<file path="src/rtl/alu_share_arbiter.sv">
// Round-robin arbiter sharing one combinational ALU between two requesters, with a registered
// response buffer per requester. Define ALU_ARB_STATS_EN to add saturating grant counters.
module alu_share_arbiter #(
    parameter int unsigned WORD_W = 32,
    parameter int unsigned OP_W   = 4,
    parameter int unsigned CNT_W  = 16
) (
    input  logic              CLK,
    input  logic              nRST,

    input  logic              req0_valid,
    output logic              req0_ready,
    input  logic [OP_W-1:0]   req0_op,
    input  logic [WORD_W-1:0] req0_a,
    input  logic [WORD_W-1:0] req0_b,

    input  logic              req1_valid,
    output logic              req1_ready,
    input  logic [OP_W-1:0]   req1_op,
    input  logic [WORD_W-1:0] req1_a,
    input  logic [WORD_W-1:0] req1_b,

    output logic              rsp0_valid,
    input  logic              rsp0_ready,
    output logic [WORD_W-1:0] rsp0_result,
    output logic [2:0]        rsp0_flags,

    output logic              rsp1_valid,
    input  logic              rsp1_ready,
    output logic [WORD_W-1:0] rsp1_result,
    output logic [2:0]        rsp1_flags,

    output logic [OP_W-1:0]   alu_op,
    output logic [WORD_W-1:0] alu_port_a,
    output logic [WORD_W-1:0] alu_port_b,
    input  logic [WORD_W-1:0] alu_result,
    input  logic              alu_negative,
    input  logic              alu_overflow,
    input  logic              alu_zero
`ifdef ALU_ARB_STATS_EN
    ,
    output logic [CNT_W-1:0]  grant_cnt0,
    output logic [CNT_W-1:0]  grant_cnt1
`endif
);

    logic rr_ptr;
    logic elig0, elig1;
    logic grant0, grant1;

    // A full response buffer only blocks a new grant if it is not being drained this cycle.
    always_comb begin
        elig0  = req0_valid & (~rsp0_valid | rsp0_ready);
        elig1  = req1_valid & (~rsp1_valid | rsp1_ready);
        grant0 = elig0 & (~elig1 | ~rr_ptr);
        grant1 = elig1 & (~elig0 | rr_ptr);
    end

    assign req0_ready = grant0;
    assign req1_ready = grant1;

    always_comb begin
        alu_op     = '0;
        alu_port_a = '0;
        alu_port_b = '0;
        if (grant0) begin
            alu_op     = req0_op;
            alu_port_a = req0_a;
            alu_port_b = req0_b;
        end else if (grant1) begin
            alu_op     = req1_op;
            alu_port_a = req1_a;
            alu_port_b = req1_b;
        end
    end

    always_ff @(posedge CLK) begin
        if (!nRST) begin
            rr_ptr      <= 1'b0;
            rsp0_valid  <= 1'b0;
            rsp0_result <= '0;
            rsp0_flags  <= '0;
            rsp1_valid  <= 1'b0;
            rsp1_result <= '0;
            rsp1_flags  <= '0;
        end else begin
            if (grant0) begin
                rsp0_valid  <= 1'b1;
                rsp0_result <= alu_result;
                rsp0_flags  <= {alu_negative, alu_overflow, alu_zero};
            end else if (rsp0_ready) begin
                rsp0_valid  <= 1'b0;
            end

            if (grant1) begin
                rsp1_valid  <= 1'b1;
                rsp1_result <= alu_result;
                rsp1_flags  <= {alu_negative, alu_overflow, alu_zero};
            end else if (rsp1_ready) begin
                rsp1_valid  <= 1'b0;
            end

            // Priority passes to the other requester after each grant; idle cycles keep it.
            if (grant0) begin
                rr_ptr <= 1'b1;
            end else if (grant1) begin
                rr_ptr <= 1'b0;
            end
        end
    end

`ifdef ALU_ARB_STATS_EN
    always_ff @(posedge CLK) begin
        if (!nRST) begin
            grant_cnt0 <= '0;
            grant_cnt1 <= '0;
        end else begin
            if (grant0 && (grant_cnt0 != '1)) begin
                grant_cnt0 <= grant_cnt0 + CNT_W'(1);
            end
            if (grant1 && (grant_cnt1 != '1)) begin
                grant_cnt1 <= grant_cnt1 + CNT_W'(1);
            end
        end
    end
`endif

endmodule
</file>
<file path="config.mk">
export PLATFORM = ihp-sg13g2
export DESIGN_NAME = alu_share_arbiter
export DESIGN_NICKNAME = d
export VERILOG_FILES = /design/src/rtl/alu_share_arbiter.sv
export SDC_FILE = /design/constraint.sdc
export NUM_CORES = 1
export LEC_CHECK = 0
export BUFFER_PORTS_ARGS = -buffer_cell sg13g2_buf_4
export CELL_PAD_IN_SITES_DETAIL_PLACEMENT = 1
export CELL_PAD_IN_SITES_GLOBAL_PLACEMENT = 1
export CORE_ASPECT_RATIO = 1.4
export CORE_UTILIZATION = 32
export DETAILED_ROUTE_END_ITERATION = 16
export PLACE_DENSITY_LB_ADDON = 0.3
export SYNTH_ARGS = -nofsm -noshare
export SYNTH_HDL_FRONTEND = slang
export SYNTH_SLANG_ARGS = --single-unit
</file>
<file path="constraint.sdc">
create_clock -name CLK -period 1.1 [get_ports CLK]
set_clock_uncertainty 0.05 [all_clocks]
set_input_delay 0.165 -clock CLK [delete_from_list [all_inputs] [get_ports CLK]]
set_output_delay 0.165 -clock CLK [all_outputs]
set_load 0.005 [all_outputs]
</file>
-- Yosys cells after proc, flatten, opt, wreduce, memory -nomap -nowiden
Index checks and enable logic that the tools add are counted.
- flip-flop bits (word level): 73
- latch bits: 0
- RAM bits: 0
- memory bits (read-only): 0
- input bits: 177
- output and inout port bits: 142
- logic and storage cells: 35
- memories kept: 0
- add/subtract/negate cells: 0
- $mul: 0
- div/mod/pow operators: 0
- order comparisons: 0
- eq/ne operators: 0
- shifts and indexed selects: 0
- multiplexer cells: 12
- bitwise operators: 13
- reduce and logical (&&, ||, !) cells: 3
- operators by type and width (cell ; number):
    two-way mux 32 bit ; 4
    two-way mux 4 bit ; 2
    two-way mux 1 bit ; 6
    nonzero test 2 bit ; 3
    inverter 1 bit ; 5
    AND 1 bit ; 4
    OR 1 bit ; 4

-- Depth between registers and ports, before layout
- depth after elaboration: 8
- mapped depth: 7
- gate-level depth less buffers: 4

-- Least setup slack after synthesis
Ideal clock, no wire load.
- path kind: register to output
- from: reg rsp0_valid
- to: out alu_op[0]
- arrival: 824 ps
- required time: 885 ps
- path slack: 61 ps
- stages on the path, launching flop included: 8
- path buffers: 3
- cell sequence: dfrbpq_1 nand2b_1 a221oi_1 buf_2 buf_8 buf_2 a22oi_1 inv_1
- cells in the longest elaborated chain, start to end: 8
- elaborated cells on any way between the ends: 9
- those cells by class: mux: 2; bitwise: 7
- RTL lines (element ; RTL line ; text):
    from (decl) ; 23 ; output logic rsp0_valid,
    from (signal assigned) ; 80 ; rsp0_valid <= 1'b0;
    from (signal assigned) ; 88 ; rsp0_valid <= 1'b1;
    from (signal assigned) ; 92 ; rsp0_valid <= 1'b0;
    inverter 1 bit ; 53 ; elig0 = req0_valid & (~rsp0_valid | rsp0_ready);
    OR 1 bit ; 53 ;
    AND 1 bit ; 53 ;
    inverter 1 bit ; 56 ; grant1 = elig1 & (~elig0 | rr_ptr);
    OR 1 bit ; 56 ;
    AND 1 bit ; 56 ;
    named net req1_ready ; 18 ; output logic req1_ready,
    two-way mux 4 bit ; 70 ; end else if (grant1) begin
    two-way mux 4 bit ; 66 ; if (grant0) begin
    to (decl) ; 33 ; output logic [OP_W-1:0] alu_op,
The timed path passes the listed nets, and every way through them passes these cells.

-- Final worst setup path
- from: reg rr_ptr
- to: out alu_port_b[0]
- cells in the longest elaborated chain, start to end: 4
- elaborated cells on any way between the ends: 7
- those cells by class: mux: 2; bitwise: 5
- RTL lines (element ; RTL line ; text):
    from (decl) ; 47 ; logic rr_ptr;
    from (signal assigned) ; 79 ; rr_ptr <= 1'b0;
    from (signal assigned) ; 105 ; rr_ptr <= 1'b1;
    from (signal assigned) ; 107 ; rr_ptr <= 1'b0;
    OR 1 bit or inverter 1 bit (tied branches) ; 56, 55 ;
    AND 1 bit or OR 1 bit (tied branches) ; 56, 55 ;
    two-way mux 32 bit or AND 1 bit (tied branches) ; 70, 55 ;
    two-way mux 32 bit * ; 66 ;
    to (decl) ; 35 ; output logic [WORD_W-1:0] alu_port_b,
Every way passes the cells marked *; elsewhere a longest branch is shown, timed or not.

==> impl_metrics.env <==
export IMPL_fin_ws_ps=-471.5
export IMPL_grt_pass1_wl_mm=46.58
export IMPL_grt_pass1_vias=5479
export IMPL_outcome="complete, but fails checks"
export IMPL_cellLeakagePower_uw=0.5978
export IMPL_dr_pass1_iters=4
export IMPL_arrival_ps=1360
export IMPL_place_inst=907
export IMPL_start_util=0.3245
export IMPL_yosys_register_bits=73
export IMPL_rows=48
export IMPL_busiest_layer="Metal2"
export IMPL_track_usage=0.1192
export IMPL_wl_metal2_mm=19.76
export IMPL_die_h_um=218.4
export IMPL_coreArea_um2=23690
export IMPL_synth_cell_types=19
export IMPL_hold_class="in -> reg"
export IMPL_finalNonFillerCells=984
export IMPL_dieArea_um2=36250
export IMPL_multi_input_area_um2=3023
export IMPL_route_detailed_drc=0
export IMPL_timing_rr_end="rsp0_result[1]$_SDFFE_PN0P_"
export IMPL_tightest_slew_ps=229.8
export IMPL_initialDrtViolationCount=232
export IMPL_timing_rr_start="rr_ptr$_SDFFE_PN0P_"
export IMPL_ys_warn_count=1
export IMPL_grt_use_metal3=0.1458
export IMPL_fin_crit_ps=1572
export IMPL_clock_fmax_mhz=636.3
export IMPL_violations="fanout limit, setup timing"
export IMPL_syn_avg_cell_area_um2=16.05
export IMPL_regArea_um2=3582
export IMPL_nWellTaps=0
export IMPL_wl_metal3_mm=10.98
export IMPL_cts_tree="done"
export IMPL_grt_ovfl_total=0
export IMPL_cts_buffer_depth=2
export IMPL_r2r_cells=9
export IMPL_use_metal2=0.3514
export IMPL_io_pins=319
export IMPL_final_cell_mix="buf_4 (320), inv_1 (79), tiehi (73)"
export IMPL_cp_max_fo=7
export IMPL_drv_fanout=1
export IMPL_htreeDepth=4
export IMPL_place_hpwl_mm=25.77
export IMPL_antenna_found_initial=1
export IMPL_crit_type="reg -> out"
export IMPL_via_per_inst=5.283
export IMPL_grtUsagemetal4=0.006673
export IMPL_mappedNetlistArea_um2=7688
export IMPL_setup_viol=140
export IMPL_post_route_period_util=1.429
export IMPL_cts_clk_slew_worst_paths_ps=30
export IMPL_n_antenna_cell=0
export IMPL_cp_start_kind="register"
export IMPL_root_buffer="buf_8"
export IMPL_routed_via_count=5198
export IMPL_rrSetupSlack_ps=-180
export IMPL_rsz0062_at_grt="true"
export IMPL_cts_buffers_inserted=17
export IMPL_drive_above_1_share=0.4949
export IMPL_fill_cells=1507
export IMPL_avgRoutedWirePerCell_um=32.65
export IMPL_dr_wl_metal4_mm=1.354
export IMPL_vdd_ir_drop_worst_uv=15920
export IMPL_insertion_delay_ps=290
export IMPL_fp_dieW_um=166.0
export IMPL_portBuffers=318
export IMPL_crit_end="alu_port_b[0]"
export IMPL_whs_ps=103.8
export IMPL_cts_sinks=73
export IMPL_crit_path_end_kind="output port"
export IMPL_worstPathRequired_ps=880
export IMPL_nNetsFinal=1156
export IMPL_final_common_cell="buf_4"
export IMPL_grt_max_degree=17
export IMPL_drtAntennaViolNets=0
export IMPL_routed_wl_mm=32.12
export IMPL_power_density_nw_per_um2=594.3
export IMPL_relSlewSlack=0.9083
export IMPL_area_delta_synth_final_pct=99.72
export IMPL_drv_cap=0
export IMPL_gp_congestion=0.6234
export IMPL_syn_inst=479
export IMPL_critical_path_startpoint="rr_ptr$_SDFFE_PN0P_"
export IMPL_finalHoldViolations=0
export IMPL_yosysSeqAreaShare=0.4653
export IMPL_final_max_slew_viol_count=0
critical path, stage by stage, from the launching register on:
cell and delay, ps:
dfrbpq_2 190, and2_1 90, a221oi_1 230, buf_8 160, buf_16 80, buf_1 80, a22oi_1 80, inv_1 60
buf_4 90
sequential cells by signal, indices dropped and copies added, names as in the netlist:
| signal | count |
|---|---|
| rsp1_result | 32 |
| rr_ptr | 1 |
| rsp0_result | 32 |
| rsp0_valid | 1 |
| rsp1_flags | 3 |
| rsp0_flags | 3 |
| rsp1_valid | 1 |
metal layers:
| metal | vias up | share of wire |
|---|---|---|
| Metal1 | 2566 | - |
| Metal2 | 2481 | 0.62 |
| Metal3 | 147 | 0.34 |
| Metal4 | 4 | 0.042 |
| Metal5 | - | 0.00087 |
repair_timing:
item                                    4_1_cts  5_1_grt
resized for setup                            76       13
endpoints found under the setup margin      140      140
setup buffers                                12        6
pin swaps                                    23       19
hold buffers                                 35        0
hold endpoints to repair                     66        0
cell type report:
cell class | instances | area share
multi-input cells | 293 | 0.1969
clock inverters | 7 | 0.002482
clock buffers | 17 | 0.04881
repair buffers | 448 | 0.4580
tie cells | 73 | 0.03451
inverters | 73 | 0.02600
flip-flops and latches | 73 | 0.2333
how the worst min path moves through the flow:
stage                                            start                            to  slack (ps)  cells past startpoint
final                                       rsp0_ready       rsp0_valid$_SDFFE_PN0P_         100                      4
after global routing                        req0_valid       rsp0_valid$_SDFFE_PN0P_          90                      4
after CTS                                   rsp0_ready       rsp0_valid$_SDFFE_PN0P_          70                      4
after detailed placement  rsp1_result[17]$_SDFFE_PN0P_  rsp1_result[17]$_SDFFE_PN0P_         250                      2
after global placement      rsp1_flags[2]$_SDFFE_PN0P_    rsp1_flags[2]$_SDFFE_PN0P_         240                      2
after floorplan                         alu_result[11]  rsp0_result[11]$_SDFFE_PN0P_         210                      2
power breakdown:
| group | switching, uW | internal, uW | total (uW) |
|---|---|---|---|
| clock network | 969 | 2190 | 3160 |
| registers | 64.4 | 3790 | 3860 |
| logic | 773 | 1330 | 2110 |
| total | 1810 | 7320 | 9120 |
metrics by stage:
stage | TNS, ps | util | cell area (um^2) | total power, uW | setup WS, ps
detailed placement | -23690 | 0.5524 | 13090 | 5618 | -265.9
CTS | -38290 | 0.6444 | 15260 | 9129 | -494.4
global placement | -16140 | 0.5524 | 13090 | 5560 | -176.3
global route | -45560 | 0.6481 | 15350 | 9448 | -552.3
floorplan | 0 | - | 8210 | 4544 | 61.46
finish | -36960 | 0.6481 | 15350 | 9125 | -471.5
kinds of logic (layout without fill, tap and decap cells):
| logic type | count (synthesis) | in the layout | synth area share |
|---|---|---|---|
| and+or+nand+nor | 150 | 150 | 0.1759 |
| AOI/OAI and AO/OA | 143 | 143 | 0.2096 |
| buffers and inverters | 112 | 545 | 0.1483 |
| DFF | 73 | 73 | 0.4653 |
| other | 1 | 73 | 0.0009444 |
cells in the mapped netlist:
master     n  share of area
and2_1     1         0.0012
buf_8     14          0.043
buf_4      3         0.0057
nor2_1     1        0.00094
nand2b_2   1         0.0019
tiehi      1        0.00094
buf_1      7         0.0066
inv_1     73          0.052
buf_16     5          0.030
dfrbpq_1  73           0.47
nand2_2   34          0.048
nor2b_1    1         0.0012
nand2_1   41          0.039
a21oi_2   33          0.062
nand2b_1  71          0.084
a221oi_1   2         0.0038
buf_2     10          0.012
a22oi_1   69          0.097
a21oi_1   39          0.046
Power figures use the tool's default switching activity.
